### src/rtl/ahb_arb_pkg.sv
// Shared encodings and types for the two-master AHB-Lite arbiter.
// Used by ahb_arb_grant_sel and ahb_lite_arbiter_2m.
package ahb_arb_pkg;

    localparam logic [1:0] HTRANS_IDLE   = 2'd0;
    localparam logic [1:0] HTRANS_BUSY   = 2'd1;
    localparam logic [1:0] HTRANS_NONSEQ = 2'd2;
    localparam logic [1:0] HTRANS_SEQ    = 2'd3;

    localparam logic HRESP_OKAY  = 1'b0;
    localparam logic HRESP_ERROR = 1'b1;

    typedef enum logic [1:0] {
        ST_PARK = 2'd0,
        ST_M0   = 2'd1,
        ST_M1   = 2'd2
    } arb_state_e;

    typedef logic master_id_t;

    // True for transfer types that move data (NONSEQ or SEQ).
    function automatic logic trans_active(input logic [1:0] htrans);
        return (htrans == HTRANS_NONSEQ) || (htrans == HTRANS_SEQ);
    endfunction

endpackage

### src/rtl/ahb_arb_grant_sel.sv
// Combinational next-grant decision for the two-master arbiter.
// Optional macro AHB_ARB_FIXED_PRIO_EN selects fixed M0 priority instead of round robin.
module ahb_arb_grant_sel
    import ahb_arb_pkg::*;
#(
    parameter int MAX_HOLD = 16
)
(
    input  logic       req0,
    input  logic       req1,
    input  logic       owned,
    input  logic       owner,
    input  logic [7:0] hold_cnt,
    input  logic       last_win,
    output logic       next_park,
    output logic       next_win
);

    localparam logic [7:0] HOLD_LIM = 8'(MAX_HOLD - 1);

    logic hold_ok;
    assign hold_ok = owned && (hold_cnt < HOLD_LIM);

`ifdef AHB_ARB_FIXED_PRIO_EN
    logic unused_last_win;
    assign unused_last_win = last_win;
`endif

    // Pick park / winner from the current request pattern.
    always_comb begin
        next_park = 1'b0;
        next_win  = owner;
        case ({req1, req0})
            2'b00: begin
                next_park = 1'b1;
                next_win  = owner;
            end
            2'b01: next_win = 1'b0;
            2'b10: next_win = 1'b1;
            2'b11: begin
`ifdef AHB_ARB_FIXED_PRIO_EN
                // M0 yields only once M1 has waited out a full hold window.
                if (owned && !owner && !hold_ok) begin
                    next_win = 1'b1;
                end else begin
                    next_win = 1'b0;
                end
`else
                if (hold_ok) begin
                    next_win = owner;
                end else begin
                    next_win = ~last_win;
                end
`endif
            end
            default: begin
                next_park = 1'b1;
                next_win  = owner;
            end
        endcase
    end

endmodule

### src/rtl/ahb_lite_arbiter_2m.sv
// Two-master AHB-Lite arbiter and bus mux with lock support and hold-limit re-arbitration.
// Optional macro AHB_ARB_FIXED_PRIO_EN (see ahb_arb_grant_sel) selects fixed priority.
module ahb_lite_arbiter_2m
    import ahb_arb_pkg::*;
#(
    parameter int DEFAULT_MASTER = 0,
    parameter int MAX_HOLD       = 16
)
(
    input  logic        HCLK,
    input  logic        HRESET,
    input  logic        M0_HBUSREQ,
    input  logic        M0_HLOCK,
    output logic        M0_HGRANT,
    input  logic [31:0] M0_HADDR,
    input  logic [1:0]  M0_HTRANS,
    input  logic        M0_HWRITE,
    input  logic [2:0]  M0_HSIZE,
    input  logic [2:0]  M0_HBURST,
    input  logic [3:0]  M0_HPROT,
    input  logic [31:0] M0_HWDATA,
    output logic [31:0] M0_HRDATA,
    output logic        M0_HREADY,
    output logic        M0_HRESP,
    input  logic        M1_HBUSREQ,
    input  logic        M1_HLOCK,
    output logic        M1_HGRANT,
    input  logic [31:0] M1_HADDR,
    input  logic [1:0]  M1_HTRANS,
    input  logic        M1_HWRITE,
    input  logic [2:0]  M1_HSIZE,
    input  logic [2:0]  M1_HBURST,
    input  logic [3:0]  M1_HPROT,
    input  logic [31:0] M1_HWDATA,
    output logic [31:0] M1_HRDATA,
    output logic        M1_HREADY,
    output logic        M1_HRESP,
    output logic [31:0] HADDR,
    output logic [1:0]  HTRANS,
    output logic        HWRITE,
    output logic [2:0]  HSIZE,
    output logic [2:0]  HBURST,
    output logic [3:0]  HPROT,
    output logic [31:0] HWDATA,
    output logic        HMASTLOCK,
    output logic        HMASTER,
    input  logic        HREADY,
    input  logic [31:0] HRDATA,
    input  logic        HRESP
);

    localparam master_id_t DEF_M = DEFAULT_MASTER[0];

    arb_state_e state;
    arb_state_e sel_state;
    master_id_t gnt;
    master_id_t addr_owner;
    master_id_t data_owner;
    master_id_t last_win;
    logic       lock_q;
    logic [7:0] hold_cnt;
    logic       own_lock;
    logic       own_active;
    logic       arb_pt;
    logic       sel_park;
    logic       sel_win;

    // Grant decodes straight from the state register.
    always_comb begin
        case (state)
            ST_M0:   gnt = 1'b0;
            ST_M1:   gnt = 1'b1;
            default: gnt = DEF_M;
        endcase
    end

    assign M0_HGRANT  = (gnt == 1'b0);
    assign M1_HGRANT  = (gnt == 1'b1);
    assign own_lock   = gnt ? M1_HLOCK : M0_HLOCK;
    assign own_active = trans_active(gnt ? M1_HTRANS : M0_HTRANS);
    // A locked sequence stays atomic until its last data phase has drained.
    assign arb_pt     = HREADY && !own_lock && !lock_q;

    ahb_arb_grant_sel #(
        .MAX_HOLD (MAX_HOLD)
    ) u_grant_sel (
        .req0      (M0_HBUSREQ),
        .req1      (M1_HBUSREQ),
        .owned     (state != ST_PARK),
        .owner     (gnt),
        .hold_cnt  (hold_cnt),
        .last_win  (last_win),
        .next_park (sel_park),
        .next_win  (sel_win)
    );

    // Map the selector result back onto a state encoding.
    always_comb begin
        if (sel_park) begin
            sel_state = ST_PARK;
        end else if (sel_win) begin
            sel_state = ST_M1;
        end else begin
            sel_state = ST_M0;
        end
    end

    // Arbitration state, ownership pipeline and hold counter.
    always_ff @(posedge HCLK) begin
        if (HRESET) begin
            state      <= ST_PARK;
            addr_owner <= DEF_M;
            data_owner <= DEF_M;
            lock_q     <= 1'b0;
            hold_cnt   <= 8'd0;
            last_win   <= 1'b1;
        end else begin
            if (HREADY) begin
                addr_owner <= gnt;
                data_owner <= addr_owner;
                lock_q     <= own_lock;
            end
            if (arb_pt && (sel_state != state)) begin
                state    <= sel_state;
                hold_cnt <= 8'd0;
                if (sel_state != ST_PARK) begin
                    last_win <= sel_win;
                end
            end else if (state == ST_PARK) begin
                hold_cnt <= 8'd0;
            end else if (HREADY && own_active && (hold_cnt != 8'hFF)) begin
                hold_cnt <= hold_cnt + 8'd1;
            end
        end
    end

    assign HADDR     = addr_owner ? M1_HADDR  : M0_HADDR;
    assign HTRANS    = addr_owner ? M1_HTRANS : M0_HTRANS;
    assign HWRITE    = addr_owner ? M1_HWRITE : M0_HWRITE;
    assign HSIZE     = addr_owner ? M1_HSIZE  : M0_HSIZE;
    assign HBURST    = addr_owner ? M1_HBURST : M0_HBURST;
    assign HPROT     = addr_owner ? M1_HPROT  : M0_HPROT;
    assign HWDATA    = data_owner ? M1_HWDATA : M0_HWDATA;
    assign HMASTER   = addr_owner;
    assign HMASTLOCK = lock_q;

    assign M0_HRDATA = HRDATA;
    assign M1_HRDATA = HRDATA;
    assign M0_HREADY = HREADY;
    assign M1_HREADY = HREADY;
    assign M0_HRESP  = HRESP;
    assign M1_HRESP  = HRESP;

endmodule

### config.mk
export PLATFORM = asap7
export DESIGN_NAME = ahb_lite_arbiter_2m
export DESIGN_NICKNAME = d
export VERILOG_FILES = /design/src/rtl/ahb_arb_pkg.sv /design/src/rtl/ahb_arb_grant_sel.sv /design/src/rtl/ahb_lite_arbiter_2m.sv
export SDC_FILE = /design/constraint.sdc
export NUM_CORES = 1
export LEC_CHECK = 0
export BUFFER_PORTS_ARGS = -buffer_cell BUFx2_ASAP7_75t_R
export CAP_MARGIN = 10
export CORE_MARGIN = 1
export CORE_UTILIZATION = 30
export CORNER = TC
export CTS_CLUSTER_SIZE = 20
export DETAILED_ROUTE_END_ITERATION = 6
export PLACE_DENSITY = 0.83
export SYNTH_ARGS = -nofsm -noshare
export SYNTH_HDL_FRONTEND = slang
export SYNTH_SLANG_ARGS = --single-unit
### constraint.sdc
# times in ps, capacitances in fF
create_clock -name HCLK -period 830 [get_ports HCLK]
set_clock_uncertainty 10 [all_clocks]
set_input_delay 83 -clock HCLK [delete_from_list [all_inputs] [get_ports HCLK]]
set_output_delay 83 -clock HCLK [all_outputs]
set_load 2 [all_outputs]
==> Word-level counts from Yosys, hierarchy flattened <==
Index checks and enable logic that the tools add are counted.
{ "op_classes": {"n_eq_ne": 8, "muxes": 15, "n_bitwise": 2, "add_sub_neg": 1, "magnitude_cmp": 1, "n_reduce_logical": 15} }
{ "ops": {"columns": ["cell", "n"], "rows": [
  ["32-bit 2-to-1 mux", 2],
  ["2-bit == test (second input constant)", 5],
  ["8-bit by 1-bit adder with 8-bit output (second input constant)", 1],
  ["8-bit by 4-bit less-than comparator with 1-bit output (second input constant)", 1],
  ["2-bit 2-to-1 mux", 4],
  ["8-bit != test (second input constant)", 1],
  ["1-bit logical AND", 6],
  ["3-bit 2-to-1 mux", 2],
  ["1-bit 2-to-1 mux", 5],
  ["2-bit zero test", 2],
  ["4-bit 2-to-1 mux", 1],
  ["1-bit one-hot mux with 4 select lines", 1],
  ["2-bit nonzero test", 2],
  ["3-bit OR reduction", 1],
  ["2-bit by 1-bit == test with 1-bit output (second input constant)", 1],
  ["1-bit zero test", 2],
  ["2-bit != test", 1],
  ["1-bit inverter", 2],
  ["2-bit AND reduction", 1],
  ["1-bit logical OR", 1]
]} }
{ "word_totals": {"output_inout_bits": 149, "in_bits": 194, "register_bits": 14, "elab_cells": 48} }

==> Logic depth before layout (Yosys ltp) <==
Gate-level depths: netlist of run 1.
{ "logic_depth": {"ltp_word": 9, "mapped_depth": 7, "mapped_depth_nobuf": 7} }

==> Modules after synthesis <==
A second synthesis of run 1 with hierarchy kept.
{ "unflattened": {"hier_cells": 339, "area_unflattened_um2": 31.566} }
{ "by_module_without_submodules": {"columns": ["module", "instances", "seq_area_each_um2", "cells_each", "area_each_um2"], "rows": [
  ["ahb_lite_arbiter_2m", 1, 4.082, 328, 30.516],
  ["ahb_arb_grant_sel", 1, 0.000, 11, 1.050]
]} }

==> Worst setup path after synthesis of run 1 <==
No wires, ideal clock.
{ "synth_timing": {"path_kind": "reg2reg", "from": "register hold_cnt[3]", "to": "register hold_cnt[3]", "setup_time_ps": 19.4, "path_buffers": 1, "t_required_ps": 800.6, "slack_ps": 535.6, "t_arrival_ps": 265.0, "period_less_slack_ps": 294.4, "stages_incl_launch_ff": 8, "cell_sequence": "DFFHQNx1 -> OR4x1 -> OR5x1 -> OA211x2 -> BUFx6f -> AND4x2 -> XNOR2x1 -> AND2x2"} }
{ "synth_via": {"elab_chain_len": 9, "elab_cells_between_ends": 12, "classes_between": "add/sub: 1; order compare: 1; eq/ne: 2; mux: 4; reduce/logical: 4"} }
{ "synth_rtl": {"columns": ["element", "line_no", "source"], "rows": [
  ["from (decl)", "ahb_lite_arbiter_2m.sv:61", "logic [7:0] hold_cnt;"],
  ["from (signal assigned)", "ahb_lite_arbiter_2m.sv:132", "hold_cnt <= hold_cnt + 8'd1;"],
  ["8-bit by 4-bit less-than comparator with 1-bit output", "ahb_arb_grant_sel.sv:22", "assign hold_ok = owned && (hold_cnt < HOLD_LIM);"],
  ["1-bit logical AND", "ahb_arb_grant_sel.sv:22", null],
  ["1-bit 2-to-1 mux", "ahb_arb_grant_sel.sv:49", "if (hold_ok) begin"],
  ["1-bit one-hot mux with 4 select lines", "ahb_arb_grant_sel.sv:33", "case ({req1, req0})"],
  ["2-bit 2-to-1 mux", "ahb_lite_arbiter_2m.sv:101", "end else if (sel_win) begin"],
  ["2-bit 2-to-1 mux", "ahb_lite_arbiter_2m.sv:99", "if (sel_park) begin"],
  ["2-bit != test", "ahb_lite_arbiter_2m.sv:123", "if (arb_pt && (sel_state != state)) begin"],
  ["1-bit logical AND", "ahb_lite_arbiter_2m.sv:123", null],
  ["3-bit OR reduction (no line)", null, null]
]} }
Parallel ways exist; a longest one is shown, timed or not.
A chain may end at the register's enable or synchronous reset.

==> Worst setup path after layout of run 1 <==
{ "layout_timing": {"from": "register data_owner", "to": "output HWDATA[20]"} }
{ "layout_via": {"elab_chain_len": 1} }
{ "layout_rtl": {"columns": ["element", "line_no", "source"], "rows": [
  ["from (decl)", "ahb_lite_arbiter_2m.sv:58", "master_id_t data_owner;"],
  ["from (signal assigned)", "ahb_lite_arbiter_2m.sv:120", "data_owner <= addr_owner;"],
  ["32-bit 2-to-1 mux", "ahb_lite_arbiter_2m.sv:143", "assign HWDATA = data_owner ? M1_HWDATA : M0_HWDATA;"],
  ["to (decl)", "ahb_lite_arbiter_2m.sv:44", "output logic [31:0] HWDATA,"]
]} }
No other way between the ends.

==> results.json, run 1 <==
{
  "clk_latency_ps": 43,
  "routedWlPerCell_um": 2.03,
  "dp_slack_ps": 392,
  "run_status": "finished clean",
  "drc_marker_count_from_the_first_detailed_route_iteration": 35,
  "yosys.area_share.simple_pct": 33.9,
  "synth_top_cells_by_area": "AND2x2_ASAP7_75t_R, AO21x1_ASAP7_75t_R, BUFx2_ASAP7_75t_R",
  "drt-vias-per-instance": 6.21,
  "buffers_added_on_ports": 243,
  "post-route-drc-count": 0,
  "initial_utilization_pct": 30.7,
  "crit_slowest_cell": "INVx1_ASAP7_75t_R",
  "fin_ws_ps": 337,
  "antenna_cells_inserted": 0,
  "grt_overflow_total": 0,
  "fin_setup_tns_ps": 0,
  "area.sequential_um2": 4.08,
  "floorplan.die.width_um": 12.5,
  "synth_largest_type_area_fraction_pct": 22.9,
  "cts_tree": "done",
  "setup.worst_path.class": "reg2out",
  "cts_resized": 0,
  "max_stage_delay_ps": 137,
  "multi_input_comb_area_um2": 21.4,
  "syn-num-nets": 538,
  "io_pins": 343,
  "clock_pin_slew_on_the_worst_setup_and_hold_paths_ps": 26,
  "synth_top_area_cell": "AND2x2_ASAP7_75t_R",
  "crit_path_max_fanout": 33,
  "netlist_instances": 344,
  "first_pass_iters": 3,
  "grt_setup_unrepaired": "no",
  "final-setup-viol-count": 0,
  "setup_buffers_after_cts": 0,
  "critPathLaunchType": "flip-flop",
  "post-dp-hpwl_um": 1040,
  "globalRouteTotalUtil_pct": 8.29,
  "ant_nets": 0,
  "final.min_clock_period_ps": 493,
  "crit_arrival_ps": 400,
  "num_rows": 38,
  "synth_xor_area_share_pct": 3.15,
  "yosys.area_share.adder_pct": 0,
  "yosys_most_used_dff": "DFFHQNx1_ASAP7_75t_R",
  "yosysWarnings": 1,
  "syn_area_um2": 32.8,
  "timing.hold.ws_ps": 52.7,
  "place_congestion": 0.543,
  "worst_ir_drop_vdd_uv": 593,
  "path_cells": "INVx1, AO21x1, BUFx2",
  "synth.ff_latch_count": 14,
  "fraction_of_layout_instances_using_a_drive_strength_above_1_pct": 70.5,
  "worstMarginPinSlew_ps": 236,
  "grt_pass1_vias": 3574,
  "syn2layout_area_growth_pct": 42.5,
  "drv.max_cap_violation_count": 0,
  "slew_violations": 0,
  "timing.hold.worst.class": "in2reg",
  "fmax_mhz": 2030,
  "fin_util_pct": 43.7,
  "synth_sequential_area_ratio_pct": 12.4,
  "p_total_uw": 96.7,
  "synth.distinct_cells": 29,
  "worstSetupEndpointType": "output port",
  "power.static_leakage_nw": 40.2,
  "floorplan_die_area_um2": 155,
  "totalWireLength_um": 1180,
  "m3_wirelength_um": 446,
  "synth-compound-area-share_pct": 28.3,
  "required_ps": 737,
  "num_vias": 3607,
  "clockBufferDepth": 2,
  "tritoncts.num_buffers": 3,
  "share_of_the_clock_period_used_by_the_worst_path_after_layout_pct": 59.4,
  "yosys-top-cells-count": "AND2x2_ASAP7_75t_R, BUFx2_ASAP7_75t_R, AO21x1_ASAP7_75t_R",
  "wl_m2_um": 319,
  "cts-hold-fix-buffers": 0,
  "ys_async_sr_fraction_pct": 0,
  "chipHeight_um": 12.5,
  "cts_root_buffer": "BUFx2_ASAP7_75t_R",
  "grt_first_pass_wirelength_um": 1690,
  "combinational_family_with_the_most_area_after_synthesis": "simple AND/OR/NAND/NOR gates",
  "fillerInstances": 520,
  "clock_sink_count": 14,
  "core_area_um2": 107,
  "detailroute.wirelength.m4_um": 231,
  "syn_area_per_cell_um2": 0.0954,
  "power-per-cell-area_nw_per_um2": 2070,
  "ctsHtreeMaxLevel": 1,
  "max_slew_margin_pct": 26.3,
  "grt_start_max_net_pins": 48,
  "finish.net_count": 700,
  "report.final.hold_viol_count": 0
}
-- where the power goes --
group / switching [mW] / total, mW / internal [mW] / leakage [nW]
clock network: 0.00655 / 0.0125 / 0.00591 / 0.341
registers: 0.00186 / 0.0227 / 0.0208 / 3.09
logic: 0.0255 / 0.0616 / 0.0361 / 36.8
-- logic make-up (layout without fill, tap and decap cells) --
group	count (synthesis)	after routing
XOR/XNOR	6	6
flip-flops	14	14
AO/OA/AOI/OAI	98	98
AND/OR/NAND/NOR	121	121
buffers and inverters	105	266
-- cell usage in the layout (no fill, tap or decap) --
cell	instances
AO221x1_ASAP7_75t_R	3
XNOR2x2_ASAP7_75t_R	1
NAND2x2_ASAP7_75t_R	1
BUFx3_ASAP7_75t_R	2
AOI221x1_ASAP7_75t_R	1
OR2x2_ASAP7_75t_R	1
OA211x2_ASAP7_75t_R	6
OR5x1_ASAP7_75t_R	1
INVx1_ASAP7_75t_R	15
AND2x2_ASAP7_75t_R	86
OR4x1_ASAP7_75t_R	2
AOI21x1_ASAP7_75t_R	3
AND2x4_ASAP7_75t_R	2
AND4x2_ASAP7_75t_R	2
BUFx2_ASAP7_75t_R	246
INVx3_ASAP7_75t_R	2
NAND2x1_ASAP7_75t_R	5
AO21x1_ASAP7_75t_R	80
BUFx4f_ASAP7_75t_R	1
NAND3x1_ASAP7_75t_R	2
AOI211x1_ASAP7_75t_R	1
OR3x1_ASAP7_75t_R	2
OA21x2_ASAP7_75t_R	4
AND3x2_ASAP7_75t_R	2
DFFHQNx1_ASAP7_75t_R	14
XNOR2x1_ASAP7_75t_R	5
AND3x1_ASAP7_75t_R	7
NOR2x1_ASAP7_75t_R	3
AND4x1_ASAP7_75t_R	5
-- state kept, by name, indices dropped and copies added (netlist names) --
register and cells:
hold_cnt 8, state 2, HMASTER 1, HMASTLOCK 1, data_owner 1, last_win 1
-- metrics by stage --
step           instance area (µm²)  std cells
2_1_floorplan                 32.8        344
3_3_place_gp                  46.4        577
3_5_place_dp                  46.4        577
4_1_cts                       46.8        581
5_1_grt                       46.8        581
6_report                      46.8        581
-- path summary, 6_finish.rpt --
check                           depth (start not counted)         from  slack, ps          end
worst max-delay path                                    3   data_owner        337   HWDATA[20]
worst min-delay path                                    2       HRESET         53     last_win
worst max register to register                          2   data_owner        475   data_owner
worst min register to register                          2  hold_cnt[7]         64  hold_cnt[7]
-- routing by layer --
metal,track usage [%],vias up,part of all wire (%)
M1,-,1389,-
M2,15.0,1631,27
M3,14.5,338,38
M4,5.92,198,20
M5,4.79,51,13
M6,1.95,0,2.1
M7,0,-,0
-- area by class of cell --
cell class / count / area share, %
Sequential cell: 14 / 8.73
Multi-Input combinational cell: 225 / 45.8
Inverter: 17 / 1.71
Timing Repair Buffer: 245 / 38.3
Tap cell: 76 / 4.74
Clock buffer: 4 / 0.717
-- worst max-delay path: cells and delay by family (launching register included) --
kind,cells,cell delay [ps]
AO/OA/AOI/OAI,1,52
buffers and inverters,2,160
flip-flops,1,132
Note: power is estimated with default switching activity, not from simulation.
==> run 2, diff against run 1 <==
--- a/config.mk
+++ b/config.mk
@@ -5,6 +5,7 @@
 export SDC_FILE = /design/constraint.sdc
 export NUM_CORES = 1
 export LEC_CHECK = 0
+export ABC_AREA = 1
 export BUFFER_PORTS_ARGS = -buffer_cell BUFx2_ASAP7_75t_R
 export CAP_MARGIN = 10
 export CORE_MARGIN = 1
==> constraint.sdc (replaced) <==
# times in ps, capacitances in fF
create_clock -name HCLK -period 485 [get_ports HCLK]
set_clock_uncertainty 10 [all_clocks]
set_input_delay 48.5 -clock HCLK [delete_from_list [all_inputs] [get_ports HCLK]]
set_output_delay 48.5 -clock HCLK [all_outputs]
set_load 2 [all_outputs]
==> results.json, run 2 <==
{
  "clock_pin_slew_on_the_worst_setup_and_hold_paths_ps": 26,
  "synth_top_area_cell": "AND2x2_ASAP7_75t_R",
  "largest_register_ffs": 8,
  "grt_setup_unrepaired": "no",
  "switching_share_pct": 35.8,
  "floorplan_die_area_um2": 154,
  "floorplan.die.width_um": 12.4,
  "syn2layout_area_growth_pct": 44.0,
  "pwr-share-clk_pct": 10.6,
  "core_area_um2": 106,
  "multi_input_comb_area_um2": 21.2,
  "yosys_most_used_dff": "DFFHQNx1_ASAP7_75t_R",
  "fmax_mhz": 2680,
  "crit_path_max_fanout": 33,
  "chipHeight_um": 12.4,
  "fraction_of_layout_instances_using_a_drive_strength_above_1_pct": 71.2,
  "antenna_cells_inserted": 0,
  "grt_first_pass_wirelength_um": 1820,
  "routedWlPerCell_um": 2.20,
  "ctsHtreeMaxLevel": 1,
  "synth.ff_latch_count": 14,
  "ys_async_sr_fraction_pct": 0,
  "grt_overflow_total": 0,
  "run_status": "finished clean",
  "drt-vias-per-instance": 6.12,
  "top_register": "hold_cnt",
  "cts-hold-fix-buffers": 0,
  "yosysWarnings": 1,
  "intPower_uw": 105,
  "synth_largest_type_area_fraction_pct": 22.4,
  "switching_power_uw": 58.5,
  "fin_ws_ps": 112,
  "worstSetupEndpointType": "output port",
  "syn_area_um2": 32.5,
  "power-per-cell-area_nw_per_um2": 3490,
  "timing.reg2reg.setup_slack_ps": 180,
  "num_rows": 38,
  "yosys-top-cells-count": "BUFx2_ASAP7_75t_R, AND2x2_ASAP7_75t_R, AO21x1_ASAP7_75t_R",
  "setup.worst_path.class": "reg2out",
  "worstMarginPinSlew_ps": 215,
  "post-route-drc-count": 0,
  "synth_top_cells_by_area": "AND2x2_ASAP7_75t_R, AO21x1_ASAP7_75t_R, BUFx2_ASAP7_75t_R",
  "place_congestion": 0.610,
  "clockBufferDepth": 2,
  "share_of_the_clock_period_used_by_the_worst_path_after_layout_pct": 77.0,
  "critPathLaunchType": "flip-flop",
  "power.share.sequential_pct": 22.7,
  "drv.max_cap_violation_count": 0,
  "timing.hold.worst.class": "in2reg",
  "netlist_instances": 342,
  "cts_root_buffer": "BUFx2_ASAP7_75t_R",
  "cts_tree": "done",
  "area.sequential_um2": 4.08,
  "initial_utilization_pct": 30.5,
  "timing.hold.ws_ps": 14.3,
  "setup_buffers_after_cts": 0,
  "report.final.hold_viol_count": 0,
  "p_total_uw": 163,
  "grt_start_max_net_pins": 49,
  "power.static_leakage_nw": 39.9,
  "globalRouteTotalUtil_pct": 9.32,
  "dp_slack_ps": 164,
  "synth.distinct_cells": 25,
  "ant_nets": 0,
  "max_slew_margin_pct": 32.7,
  "buffers_added_on_ports": 243,
  "design_area_um2": 46.8,
  "num_vias": 3567,
  "io_pins": 343,
  "clk_latency_ps": 42,
  "fillerInstances": 538,
  "syn-num-nets": 536,
  "fin_setup_tns_ps": 0,
  "synth_sequential_area_ratio_pct": 12.6,
  "grt_pass1_vias": 3612,
  "layout.cells.most_common": "BUFx2_ASAP7_75t_R",
  "syn_area_per_cell_um2": 0.0949,
  "cts_resized": 0,
  "crit_arrival_ps": 315,
  "required_ps": 427,
  "layout_common_cells": "BUFx2_ASAP7_75t_R, AND2x2_ASAP7_75t_R, AO21x1_ASAP7_75t_R",
  "tritoncts.num_buffers": 3,
  "post-dp-hpwl_um": 1170,
  "placedInstanceArea_um2": 46.5,
  "drc_marker_count_from_the_first_detailed_route_iteration": 49,
  "combPwrFrac_pct": 66.7,
  "final-setup-viol-count": 0,
  "first_pass_iters": 3,
  "yosysMostFrequentCell": "BUFx2_ASAP7_75t_R",
  "clock_sink_count": 14,
  "final.min_clock_period_ps": 373,
  "worst_ir_drop_vdd_uv": 1040,
  "largest_registers": "hold_cnt (8), state (2)",
  "slew_violations": 0,
  "totalWireLength_um": 1280,
  "finish.net_count": 703
}
==> run 2: cells by family (layout without fill, tap and decap cells) <==
kind of cell / Yosys count / in the layout / share of synthesized area [%]
AND/OR/NAND/NOR: 113 / 113 / 32.6
buffers and inverters: 105 / 270 / 22.0
flip-flops: 14 / 14 / 12.6
AO/OA/AOI/OAI: 103 / 103 / 29.3
XOR/XNOR: 7 / 7 / 3.55
==> run 2: area by class of cell <==
type	count	share of cell area [%]
timing repair buffer	246	38.4
sequential	14	8.73
multi-input combinational	223	45.4
clock buffer	3	0.468
tap	76	4.74
inverter	21	2.21
==> run 2: metal layers <==
metal	global-route usage, %	wire, µm
M6	0.289	3
M3	16.3	475
M2	15.5	347
M7	0	0
M4	9.29	284
M5	5.53	170
==> run 2: metrics by stage <==
stage	std cells	utilization [%]
after detailed placement	580	43.8
after CTS	583	44.0
after floorplan	342	-
after global placement	580	43.8
after global routing	583	44.0
final	583	44.0
==> run 2: critical path: stages, from the launching register on <==
cell and delay (ps):
DFFHQNx1_ASAP7_75t_R 53, BUFx3_ASAP7_75t_R 42, INVx1_ASAP7_75t_R 96, AO21x1_ASAP7_75t_R 49, BUFx2_ASAP7_75t_R 23
==> run 2: final timing paths <==
check,start,end,cells after the start
worst max-delay path,data_owner,HWDATA[24],4
worst min-delay path,HRESET,last_win,3
worst max register to register,hold_cnt[0],hold_cnt[6],9
worst min register to register,last_win,last_win,3
==> run 2: power by group through the flow <==
stage	logic, mW	clock network [mW]	registers [mW]
floorplan	0.0776	0	0.0383
global placement	0.108	0	0.0386
detailed placement	0.109	0	0.0386
CTS	0.110	0.0178	0.0372
global route	0.114	0.0190	0.0372
finish	0.109	0.0173	0.0371
